<file path="config.mk">
export PLATFORM = asap7
export DESIGN_NAME = rca_clk
export DESIGN_NICKNAME = d
export VERILOG_FILES = /design/src/rtl/rca_clk.sv
export SDC_FILE = /design/constraint.sdc
export NUM_CORES = 1
export LEC_CHECK = 0
export BUFFER_PORTS_ARGS = -buffer_cell BUFx2_ASAP7_75t_R
export CELL_PAD_IN_SITES_DETAIL_PLACEMENT = 1
export CELL_PAD_IN_SITES_GLOBAL_PLACEMENT = 2
export CORE_ASPECT_RATIO = 0.7
export CORE_MARGIN = 1.2
export CORE_UTILIZATION = 41
export CORNER = TC
export CTS_CLUSTER_DIAMETER = 5
export CTS_CLUSTER_SIZE = 14
export DETAILED_ROUTE_END_ITERATION = 6
export HOLD_SLACK_MARGIN = 8.0
export PLACE_DENSITY_LB_ADDON = 0.05
export SETUP_SLACK_MARGIN = 30.0
export SLEW_MARGIN = 20
export SYNTH_ARGS = -nofsm -noshare
export SYNTH_HDL_FRONTEND = slang
export SYNTH_SLANG_ARGS = --single-unit
</file>
<file path="constraint.sdc">
# times in ps, capacitances in fF
create_clock -name clk -period 3680 [get_ports clk]
set_input_delay 184 -clock clk [delete_from_list [all_inputs] [get_ports clk]]
set_output_delay 184 -clock clk [all_outputs]
set_load 5 [all_outputs]
</file>
<file path="src/rtl/rca_clk.sv">
// Registered 32-bit ripple-carry adder: input regs -> 8 x 4-bit ripple slices -> output regs.
// Latency: 2 rising edges from operand sampling to s/co.
// Backpressure: none; a new operand set is accepted every cycle.
module rca_clk (
    input  logic        clk,
    input  logic        reset_n,
    input  logic [31:0] a,
    input  logic [31:0] b,
    input  logic        ci,
    output logic [31:0] s,
    output logic        co
);

    // Bit 1 is carry-out, bit 0 is sum.
    function automatic logic [1:0] fa(input logic x, input logic y, input logic c);
        return {(x & y) | (c & (x ^ y)), x ^ y ^ c};
    endfunction

    // Four full adders chained bit by bit; returns {carry_out, sum[3:0]}.
    function automatic logic [4:0] rca4(input logic [3:0] x, input logic [3:0] y, input logic c);
        logic [3:0] sum;
        logic       cy;
        logic [1:0] r;
        sum = '0;
        cy  = c;
        for (int i = 0; i < 4; i++) begin
            r      = fa(x[i], y[i], cy);
            sum[i] = r[0];
            cy     = r[1];
        end
        return {cy, sum};
    endfunction

    logic [31:0] a_q, a_d;
    logic [31:0] b_q, b_d;
    logic        ci_q, ci_d;
    logic [31:0] s_q, s_d;
    logic        co_q, co_d;
    logic [31:0] sum_w;
    logic        co_w;

    always_comb begin
        logic       carry;
        logic [4:0] slice;
        a_d   = a;
        b_d   = b;
        ci_d  = ci;
        sum_w = '0;
        slice = '0;
        carry = ci_q;
        // Slice k's carry-out feeds slice k+1; no lookahead anywhere in the chain.
        for (int k = 0; k < 8; k++) begin
            slice            = rca4(a_q[4*k +: 4], b_q[4*k +: 4], carry);
            sum_w[4*k +: 4]  = slice[3:0];
            carry            = slice[4];
        end
        co_w = carry;
        s_d  = sum_w;
        co_d = co_w;
    end

    always_ff @(posedge clk or negedge reset_n) begin
        if (!reset_n) begin
            a_q  <= '0;
            b_q  <= '0;
            ci_q <= 1'b0;
            s_q  <= '0;
            co_q <= 1'b0;
        end else begin
            a_q  <= a_d;
            b_q  <= b_d;
            ci_q <= ci_d;
            s_q  <= s_d;
            co_q <= co_d;
        end
    end

    assign s  = s_q;
    assign co = co_q;

endmodule

</file>
==> impl_results.md, run 1 <==
- I/O pin count: 100
- Largest family of logic cells by synthesized area: buffers and inverters
- Count of inserted antenna diode cells: 0
- Power per cell area: 923 nW/µm²
- YS warnings: 1
- Fraction of final layout cells with drive strength greater than 1: 0.549
- Time the final worst path needs with I/O delays and setup: around 1500 ps
- Overall die area: about 200 µm²
- Number of setup violations in the final report: 0
- Critical path capture point: s[31]
- Largest fanout on the critical path: 1
- Initial drt markers: 52
- Adder-cell share of the synthesized area: 0.118
- Switching power of the nets: between 20 and 25 µW
- Number of library cell types mapped by synthesis: 4
- Maximum single-stage delay on the critical path: 66 ps
- Simple-gate share of the synthesized area: 0
- Routed len/inst: roughly 1.3 µm
- CP dominant cell by count: INVx3_ASAP7_75t_R
- Row count: 35
- Root buf cell: BUFx4_ASAP7_75t_R
- Die Y: about 12 µm
- Leading cell type in the layout, fill and taps excluded: INVx3_ASAP7_75t_R
- CTS tree: done
- Element type at the critical path end: register
- Worst hold path cell count: 3
- CP Class: register to register
- Cells taking the most area after synthesis: DFFASRHQNx1_ASAP7_75t_R, INVx3_ASAP7_75t_R, FAx1_ASAP7_75t_R
- Proportion of netlist area held by the largest area contributor: 0.669
- Final nets: 600
- First drt pass iteration count: 2
- Unrepaired setup endpoints after global routing: false
- Hold slack: between 80 and 90 ps
- Startpoint of the most critical register-to-register path: b_q[0]
- Register area share after synthesis: 0.669
- Postcts setup bufs: 0
- Synth Area per Inst: about 0.19 µm²
- First-pass GRT wire length: roughly 1.3 mm
- Compound-Gate Fraction of Synth Area: 0
- Slowest-stage cell, CP: DFFASRHQNx1_ASAP7_75t_R
- Sequential fraction of design power: 0.489
- Number of DRC violations after detailed routing: 0
- Via count of the first global-routing pass: slightly below 3000
- Sequential standard cell area: 37.1 µm²
- GRT Total Usage: 0.0530
- Count of mapped cells out of synthesis: 293
- Total count of max-transition violations in the final report: 0
- Power share of the clock group: 0.242
- Detailed-route via count: between 2000 and 3000
- CP required: roughly 3700 ps
- Worst slew slack as a fraction of its limit: 0.471
- Run status: finished clean
- Latest clock arrival within the worst-skew pair: 65 ps
- GR M3 Demand/Resource: 0.102
- Total chip power: between 60 and 70 µW
- Fraction of M2 tracks used by global routing: 0.104
- Period Utilization, post-route: 0.411
- TritonCTS buffer count: 9
- Number of nets with antenna violations after detailed routing: 0
- HPWL Detailed: 650 µm
- Routing usage on M4: 0.0313
- Pre-CTS worst setup slack: approximately 2100 ps
- WL M2: 278 µm
- Worst path setup slack after routing: approximately 2200 ps
- Depth of the CTS H-tree: 3
- Critical Path Source Type: register
- Syn-to-layout area delta: 27.1%
- Commonest cells after routing, fill and taps aside: INVx3_ASAP7_75t_R, BUFx2_ASAP7_75t_R, DFFASRHQNx1_ASAP7_75t_R, TIEHIx1_ASAP7_75t_R, FAx1_ASAP7_75t_R
- Area occupied by multi-input gates: 6.53 µm²
- Number of cells upsized or downsized after cts: 0
- Final hold vios: 0
- Quantity of I/O buffers inserted on ports: between 90 and 100
- Actual slew at the worst max-slew pin: 169 ps
- Fraction of synthesized cell area in xor and xnor cells: 0
- Routed wl M4: 77 µm
- Final weighted congestion in routability-driven placement: a little over 0.5
- IR drop worst, VDD: ~0.28 mV
- Effective utilization at floorplan: 0.425
- Total congestion overflow: 0
- Cell area after placement: 69.1 µm²
- Sum of routed wire length over all layers: between 700 and 800 µm
- Maximum clock path buffer count: 2
- Summed instance area of the synthesized netlist: approximately 56 µm²
- Number of hold-repair buffers added at the cts stage: 0
- Clock edge transition at the registers on the reported setup and hold paths: 28 ps
- Worst min path class: register to register
- Max-cap violation count: 0
- Worst Skew: roughly 4.9 ps
- Cell-internal power: 41.6 µW
- Synth area leader: DFFASRHQNx1_ASAP7_75t_R
- CP startpoint: b_q[0]
- Sink count of the clock tree: slightly below 100
- Fraction of power spent switching nets: 0.362
- Most used routing layer: M2
- Largest net degree at the start of global routing: 53
- Core box area: about 130 µm²
- Pleak: 40.4 nW
- Yosys reg bits: 98
- Finished Cell Area: 70.6 µm²
- Number of filler cells placed in the layout: between 800 and 900
- Flop2flop setup slack: about 2200 ps
- Floorplan die width: around 16 µm
- TNS Setup: 0 ps
- M3 layer wire length in the routed design: 363 µm
- Combinational group share of total power: 0.269
- Arrival time at the worst endpoint: 1557 ps
- Via density per instance: around 4.6
- Maximum clock rate: ~660 MHz
- Capturing point of the worst reg2reg path: s[31]
- Count of cells along the worst register-to-register path: 65
==> flip-flops by register name, indices dropped and copies added (netlist names) <==
signal and cells:
b_q 32, a_q 32, s 32, ci_q 1
co 1
==> power groups by stage <==
stage	combinational [mW]	clock (mW)	sequential, mW
after floorplan	0.0128	0	0.0325
after global placement	0.0176	0	0.0326
after detailed placement	0.0178	0	0.0327
after CTS	0.0178	0.0162	0.0319
after global routing	0.0186	0.0170	0.0320
final	0.0175	0.0158	0.0318
==> synthesized netlist by cell type <==
cell type,n
TIEHIx1_ASAP7_75t_R,1
INVx3_ASAP7_75t_R,162
FAx1_ASAP7_75t_R,32
DFFASRHQNx1_ASAP7_75t_R,98
==> worst max-delay path: cells and delay by family, from the launching register on <==
kind | cells | cell delay (ps)
buffers and inverters | 33 | 404
adder cells (fa/ha/maj) | 32 | 1014
flip-flops | 1 | 66
==> worst min path at each step <==
| stage | startpoint | endpoint | slack, ps |
|---|---|---|---|
| finish | a_q[3] | s[3] | 80 |
| global route | a_q[3] | s[3] | 83 |
| CTS | a_q[30] | s[30] | 80 |
| detailed placement | ci_q | s[0] | 85 |
| global placement | ci_q | s[0] | 84 |
| floorplan | ci_q | s[0] | 82 |
==> per-layer routing <==
layer	up-vias	share of wire
M7	-	0
M2	1481	0.36
M1	974	-
M5	0	0.073
M4	58	0.099
M3	139	0.47
M6	0	0
==> through the flow <==
step                       util  std cells
final                     0.541        576
after global routing      0.541        576
after CTS                 0.541        576
after detailed placement  0.529        560
after global placement    0.529        560
after floorplan               -        390
==> kinds of logic after synthesis <==
logic type / after synthesis
buf+inv: 162
other cells: 1
fa+ha+maj: 32
flops: 98
==> area by class of cell <==
class	instances	share of cell area
clock buffers	12	0.0161
clock inverters	4	0.00475
inverters	162	0.167
multi-input cells	32	0.0925
flip-flops and latches	98	0.526
well taps	70	0.0289
tie cells	98	0.0607
repair buffers	100	0.104
(Power assumes the default switching activity.)
==> run 2: changes to the inputs <==
--- a/config.mk
+++ b/config.mk
@@ -10,7 +10,7 @@
 export CELL_PAD_IN_SITES_GLOBAL_PLACEMENT = 2
 export CORE_ASPECT_RATIO = 0.7
 export CORE_MARGIN = 1.2
-export CORE_UTILIZATION = 41
+export CORE_UTILIZATION = 38
 export CORNER = TC
 export CTS_CLUSTER_DIAMETER = 5
 export CTS_CLUSTER_SIZE = 14
==> constraint.sdc (replaced) <==
# times in ps, capacitances in fF
create_clock -name clk -period 1390 [get_ports clk]
set_input_delay 69.5 -clock clk [delete_from_list [all_inputs] [get_ports clk]]
set_output_delay 69.5 -clock clk [all_outputs]
set_load 5 [all_outputs]
==> impl_results.md, run 2 (synthesis gave the netlist of run 1 again) <==
- Leading cell type in the layout, fill and taps excluded: INVx3_ASAP7_75t_R (unchanged)
- Clock edge transition at the registers on the reported setup and hold paths: 30 ps (was 28 ps)
- Worst slew slack as a fraction of its limit: 0.387 (was 0.471)
- Core box area: 140 µm² (was 131 µm²)
- Fraction of final layout cells with drive strength greater than 1: 0.600 (was 0.549)
- GRT Total Usage: 0.0566 (was 0.0530)
- Slowest-stage cell, CP: DFFASRHQNx1_ASAP7_75t_R (unchanged)
- Die Y: 12.5 µm (was 12.1 µm)
- Sum of routed wire length over all layers: 868 µm (was 776 µm)
- CP startpoint: b_q[0] (unchanged)
- Maximum clock rate: 665 MHz (was 662 MHz)
- Number of nets with antenna violations after detailed routing: 0 (unchanged)
- Element type at the critical path end: register (unchanged)
- Total chip power: 179 µW (was 65.2 µW)
- Row count: 36 (was 35)
- WL M2: 330 µm (was 278 µm)
- Routed wl M4: 82 µm (was 77 µm)
- Cell area after placement: 69.2 µm² (was 69.1 µm²)
- Power per cell area: 2360 nW/µm² (was 923 nW/µm²)
- Root buf cell: BUFx4_ASAP7_75t_R (unchanged)
- CP dominant cell by count: INVx3_ASAP7_75t_R (unchanged)
- IR drop worst, VDD: 0.558 mV (was 0.285 mV)
- Initial drt markers: 25 (was 52)
- Dpl cells: 562 (was 560)
- Pre-CTS worst setup slack: -127 ps (was 2150 ps)
- Depth of the CTS H-tree: 3 (unchanged)
- Detailed-route via count: 2901 (was 2652)
- Count of inserted antenna diode cells: 0 (unchanged)
- Commonest cells after routing, fill and taps aside: INVx3_ASAP7_75t_R, BUFx2_ASAP7_75t_R, DFFASRHQNx1_ASAP7_75t_R, TIEHIx1_ASAP7_75t_R, FAx1_ASAP7_75t_R (unchanged)
- Pleak: 45.2 nW (was 40.4 nW)
- Largest net degree at the start of global routing: 60 (was 53)
- Routed len/inst: 1.35 µm (about the same)
- Number of DRC violations after detailed routing: 0 (unchanged)
- Time the final worst path needs with I/O delays and setup: 1505 ps (was 1511 ps)
- Largest fanout on the critical path: 1 (unchanged)
- Maximum single-stage delay on the critical path: 66 ps (about the same)
- Number of cells upsized or downsized after cts: 0 (unchanged)
- Startpoint of the most critical register-to-register path: b_q[0] (unchanged)
- CP required: 1437 ps (was 3727 ps)
- Total count of max-transition violations in the final report: 0 (unchanged)
- Number of setup violations in the final report: 4 (was 0)
- M3 layer wire length in the routed design: 402 µm (was 363 µm)
- Postcts setup bufs: 0 (unchanged)
- Critical path capture point: s[31] (unchanged)
- TritonCTS buffer count: 9 (unchanged)
- CTS tree: done (unchanged)
- Worst Skew: 5.75 ps (was 4.90 ps)
- HPWL Detailed: 658 µm (was 650 µm)
- CP Class: register to register (unchanged)
- Flop2flop setup slack: -115 ps (was 2169 ps)
- Final hold vios: 0 (unchanged)
- Final weighted congestion in routability-driven placement: 0.521 (was 0.517)
- Arrival time at the worst endpoint: 1552 ps (was 1557 ps)
- Critical Path Source Type: register (unchanged)
- First-pass GRT wire length: 1.49 mm (was 1.32 mm)
- Quantity of I/O buffers inserted on ports: 99 (unchanged)
- Actual slew at the worst max-slew pin: 196 ps (was 169 ps)
- Floorplan die width: 16.8 µm (was 16.3 µm)
- Maximum clock path buffer count: 2 (unchanged)
- Effective utilization at floorplan: 0.398 (was 0.425)
- Max-cap violation count: 0 (unchanged)
- Finished Cell Area: 75.5 µm² (was 70.6 µm²)
- First drt pass iteration count: 3 (was 2)
- Worst min path class: input pin to async pin (was register to register)
- Via count of the first global-routing pass: 3227 (was 2914)
- Count of cells along the worst register-to-register path: 65 (unchanged)
- Via density per instance: 4.52 (was 4.60)
- Latest clock arrival within the worst-skew pair: 66 ps (was 65 ps)
- Hold slack: 10.7 ps (was 80.2 ps)
- Final Util: 0.541 (about the same)
- Capturing point of the worst reg2reg path: s[31] (unchanged)
- Total congestion overflow: 0 (unchanged)
- Period Utilization, post-route: 1.08 (was 0.411)
- I/O pin count: 100 (unchanged)
- Violations in the final reports: setup timing
- Syn-to-layout area delta: 36.0% (was 27.1%)
- Worst path setup slack after routing: -115 ps (was 2169 ps)
- Run status: finished, violations left (was finished clean)
- Sink count of the clock tree: 98 (unchanged)
- Overall die area: 211 µm² (was 198 µm²)
- Final nets: 665 (was 600)
- TNS Setup: -287 ps (was 0 ps)
- Unrepaired setup endpoints after global routing: true (was false)
- Post-route insts no fill: 642 (was 576)
## run 2: what timing repair did
| action | CTS | global route |
|---|---|---|
| hold buffers | 65 | 0 |
| gates cloned | 0 | 0 |
| endpoints found under the hold margin | 65 | 0 |
| endpoints found under the setup margin | 5 | 7 |
## run 2: per-layer routing
metal | GRT usage | vias up | part of all wire
M7 | 0 | - | 0
M6 | 0 | 0 | 0
M2 | 0.117 | 1601 | 0.38
M3 | 0.109 | 141 | 0.46
M4 | 0.0321 | 57 | 0.094
M1 | - | 1102 | -
M5 | 0.0222 | 0 | 0.060
## run 2: worst min path at each step
stage                        from      to  slack, ps  depth (start not counted)
final                     reset_n   s[30]         11                          1
after global routing      reset_n   s[30]          9                          1
after CTS                 reset_n   s[30]         13                          1
after floorplan           reset_n  a_q[0]         48                          0
after detailed placement     b[1]  b_q[1]         75                          1
after global placement       b[2]  b_q[2]         75                          1
## run 2: final cells by class
cell class / instances / area (µm²)
clock buffer: 10 / 1.12
clock inverter: 5 / 0.467
fill: 960 / 64.1
inverter: 162 / 11.8
multi-input combinational: 32 / 6.53
sequential: 98 / 37.1
tap: 72 / 2.10
tie: 98 / 4.29
timing repair buffer: 165 / 12.1
## run 2: critical path: cells and delay by family, from the launching register on
| family | cells | cell delay (ps) |
|---|---|---|
| adder cells (fa/ha/maj) | 32 | 1007 |
| buffers and inverters | 33 | 404 |
| flip-flops | 1 | 66 |
## run 2: power breakdown
group / total [mW] / leakage [nW] / internal [mW] / switching, mW
registers: 0.0842 / 17.7 / 0.0778 / 0.00637
logic: 0.0496 / 25.5 / 0.0193 / 0.0303
clock network: 0.0447 / 1.94 / 0.0167 / 0.0280
total: 0.179 / 45.2 / 0.114 / 0.0646
==> run 3: changes to the inputs <==
==> constraint.sdc (replaced) <==
# times in ps, capacitances in fF
create_clock -name clk -period 1390 [get_ports clk]
set_input_delay 278 -clock clk [delete_from_list [all_inputs] [get_ports clk]]
set_output_delay 278 -clock clk [all_outputs]
set_load 5 [all_outputs]
==> impl_results.md, run 3 (synthesis gave the netlist of run 1 again) <==
- Worst path setup slack after routing: -115 ps (about the same)
- Critical Path Source Type: register (unchanged)
- I/O pin count: 100 (unchanged)
- Total count of max-transition violations in the final report: 0 (unchanged)
- Depth of the CTS H-tree: 3 (unchanged)
- Hold-critical path endpoint: s[5]
- Via density per instance: 4.57 (was 4.52)
- Row count: 36 (unchanged)
- Violations in the final reports: setup timing (unchanged)
- Power per cell area: 2480 nW/µm² (was 2360 nW/µm²)
- Period Utilization, post-route: 1.08 (about the same)
- Routed len/inst: 1.38 µm (was 1.35 µm)
- Core box area: 140 µm² (unchanged)
- CTS tree: done (unchanged)
- GRT Total Usage: 0.0523 (was 0.0566)
- Count of cells along the worst register-to-register path: 65 (unchanged)
- Worst hold path cell count: 3
- First-pass GRT wire length: 1.37 mm (was 1.49 mm)
- Leading cell type in the layout, fill and taps excluded: INVx3_ASAP7_75t_R (unchanged)
- Number of nets with antenna violations after detailed routing: 0 (unchanged)
- Clock edge transition at the registers on the reported setup and hold paths: 29 ps (was 30 ps)
- Syn-to-layout area delta: 27.5% (was 36.0%)
- Via count of the first global-routing pass: 2873 (was 3227)
- Startpoint of the most critical register-to-register path: b_q[0] (unchanged)
- Time the final worst path needs with I/O delays and setup: 1505 ps (about the same)
- Worst slew slack as a fraction of its limit: 0.364 (was 0.387)
- CP dominant cell by count: INVx3_ASAP7_75t_R (unchanged)
- TritonCTS buffer count: 9 (unchanged)
- Die Y: 12.5 µm (unchanged)
- Run status: finished, violations left (unchanged)
- Detailed-route via count: 2639 (was 2901)
- Worst Skew: 5.43 ps (was 5.75 ps)
- Sum of routed wire length over all layers: 799 µm (was 868 µm)
- Final hold vios: 0 (unchanged)
- Floorplan die width: 16.8 µm (unchanged)
- IR drop worst, VDD: 0.554 mV (was 0.558 mV)
- Element type at the critical path end: register (unchanged)
- Largest fanout on the critical path: 1 (unchanged)
- Latest clock arrival within the worst-skew pair: 66 ps (about the same)
- Overall die area: 211 µm² (unchanged)
- Maximum clock rate: 665 MHz (about the same)
- Number of setup violations in the final report: 4 (unchanged)
- Max-cap violation count: 0 (unchanged)
- Effective utilization at floorplan: 0.398 (unchanged)
- CP required: 1437 ps (about the same)
- Largest net degree at the start of global routing: 60 (unchanged)
- Sink count of the clock tree: 98 (unchanged)
- CP Class: register to register (unchanged)
- Flop2flop setup slack: -115 ps (about the same)
- Actual slew at the worst max-slew pin: 204 ps (was 196 ps)
- Worst min path class: register to register (was input pin to async pin)
- Final weighted congestion in routability-driven placement: 0.521 (unchanged)
- Pleak: 40.7 nW (was 45.2 nW)
- Number of DRC violations after detailed routing: 0 (unchanged)
- Initial drt markers: 49 (was 25)
- Commonest cells after routing, fill and taps aside: INVx3_ASAP7_75t_R, DFFASRHQNx1_ASAP7_75t_R, TIEHIx1_ASAP7_75t_R, BUFx2_ASAP7_75t_R, FAx1_ASAP7_75t_R (was INVx3_ASAP7_75t_R, BUFx2_ASAP7_75t_R, DFFASRHQNx1_ASAP7_75t_R, TIEHIx1_ASAP7_75t_R, FAx1_ASAP7_75t_R)
- WL M2: 319 µm (was 330 µm)
- Maximum clock path buffer count: 2 (unchanged)
- Routed wl M4: 83 µm (was 82 µm)
- M3 layer wire length in the routed design: 341 µm (was 402 µm)
- Postcts setup bufs: 0 (unchanged)
- Count of inserted antenna diode cells: 0 (unchanged)
- Start point of the worst hold path: a_q[5]
- Slowest-stage cell, CP: DFFASRHQNx1_ASAP7_75t_R (unchanged)
- Arrival time at the worst endpoint: 1552 ps (about the same)
- HPWL Detailed: 658 µm (unchanged)
- Final nets: 600 (was 665)
- First drt pass iteration count: 2 (was 3)
- Capturing point of the worst reg2reg path: s[31] (unchanged)
- Total chip power: 175 µW (was 179 µW)
- Total congestion overflow: 0 (unchanged)
- Final Util: 0.507 (was 0.541)
- Fraction of final layout cells with drive strength greater than 1: 0.549 (was 0.600)
- Maximum single-stage delay on the critical path: 66 ps (about the same)
- Quantity of I/O buffers inserted on ports: 99 (unchanged)
- Unrepaired setup endpoints after global routing: true (unchanged)
- Root buf cell: BUFx4_ASAP7_75t_R (unchanged)
-- run 3: metrics by stage --
step	hold WS (ps)	worst slack [ps]	cells	setup TNS (ps)	instance area [µm²]
after floorplan	82.1	-54.0	390	-77.3	59.8
after global placement	82.8	-117	562	-295	69.2
after detailed placement	84.7	-127	562	-337	69.2
after CTS	80.5	-139	577	-391	70.8
after global routing	81.9	-206	577	-738	70.8
final	79.7	-115	577	-286	70.8
-- run 3: repair_timing --
action                                  in CTS  in global routing
endpoints found under the setup margin       5                  7
cloned                                       0                  0
gates resized for setup                      0                  0
hold buffers                                 0                  0
-- run 3: layout make-up --
type	instances	area, µm²
Fill cell	914	68.8
Sequential cell	98	37.1
Inverter	162	11.8
Timing Repair Buffer	100	7.32
Multi-Input combinational cell	32	6.53
Tie cell	98	4.29
Tap cell	72	2.10
Clock buffer	10	1.12
Clock inverter	5	0.467
-- run 3: worst max path at each step --
stage                start     to  slack (ps)  depth (start not counted)
finish              b_q[0]  s[31]        -115                         65
global route        b_q[0]  s[31]        -206                         65
CTS                 b_q[0]  s[31]        -139                         65
detailed placement  b_q[0]  s[31]        -127                         65
global placement    b_q[0]  s[31]        -117                         65
floorplan           b_q[0]  s[31]         -54                         65
-- run 3: power breakdown --
| part | internal [mW] | leakage, nW | switching, mW | total [mW] |
|---|---|---|---|---|
| Sequential | 0.0779 | 17.7 | 0.00634 | 0.0842 |
| Clock | 0.0167 | 1.94 | 0.0279 | 0.0446 |
| Combinational | 0.0170 | 21.1 | 0.0294 | 0.0464 |
| Total | 0.112 | 40.7 | 0.0637 | 0.175 |
-- run 3: per-layer routing --
layer | part of all wire | GRT usage
M2 | 0.40 | 0.113
M3 | 0.43 | 0.0940
M4 | 0.10 | 0.0317
M5 | 0.069 | 0.0220
M6 | 0 | 0
M7 | 0 | 0
-- run 3: critical path: cells and delay by family, from the launching register on --
kind	cells	cell delay, ps
fa+ha+maj	32	1008
buf+inv	33	404
flops	1	66
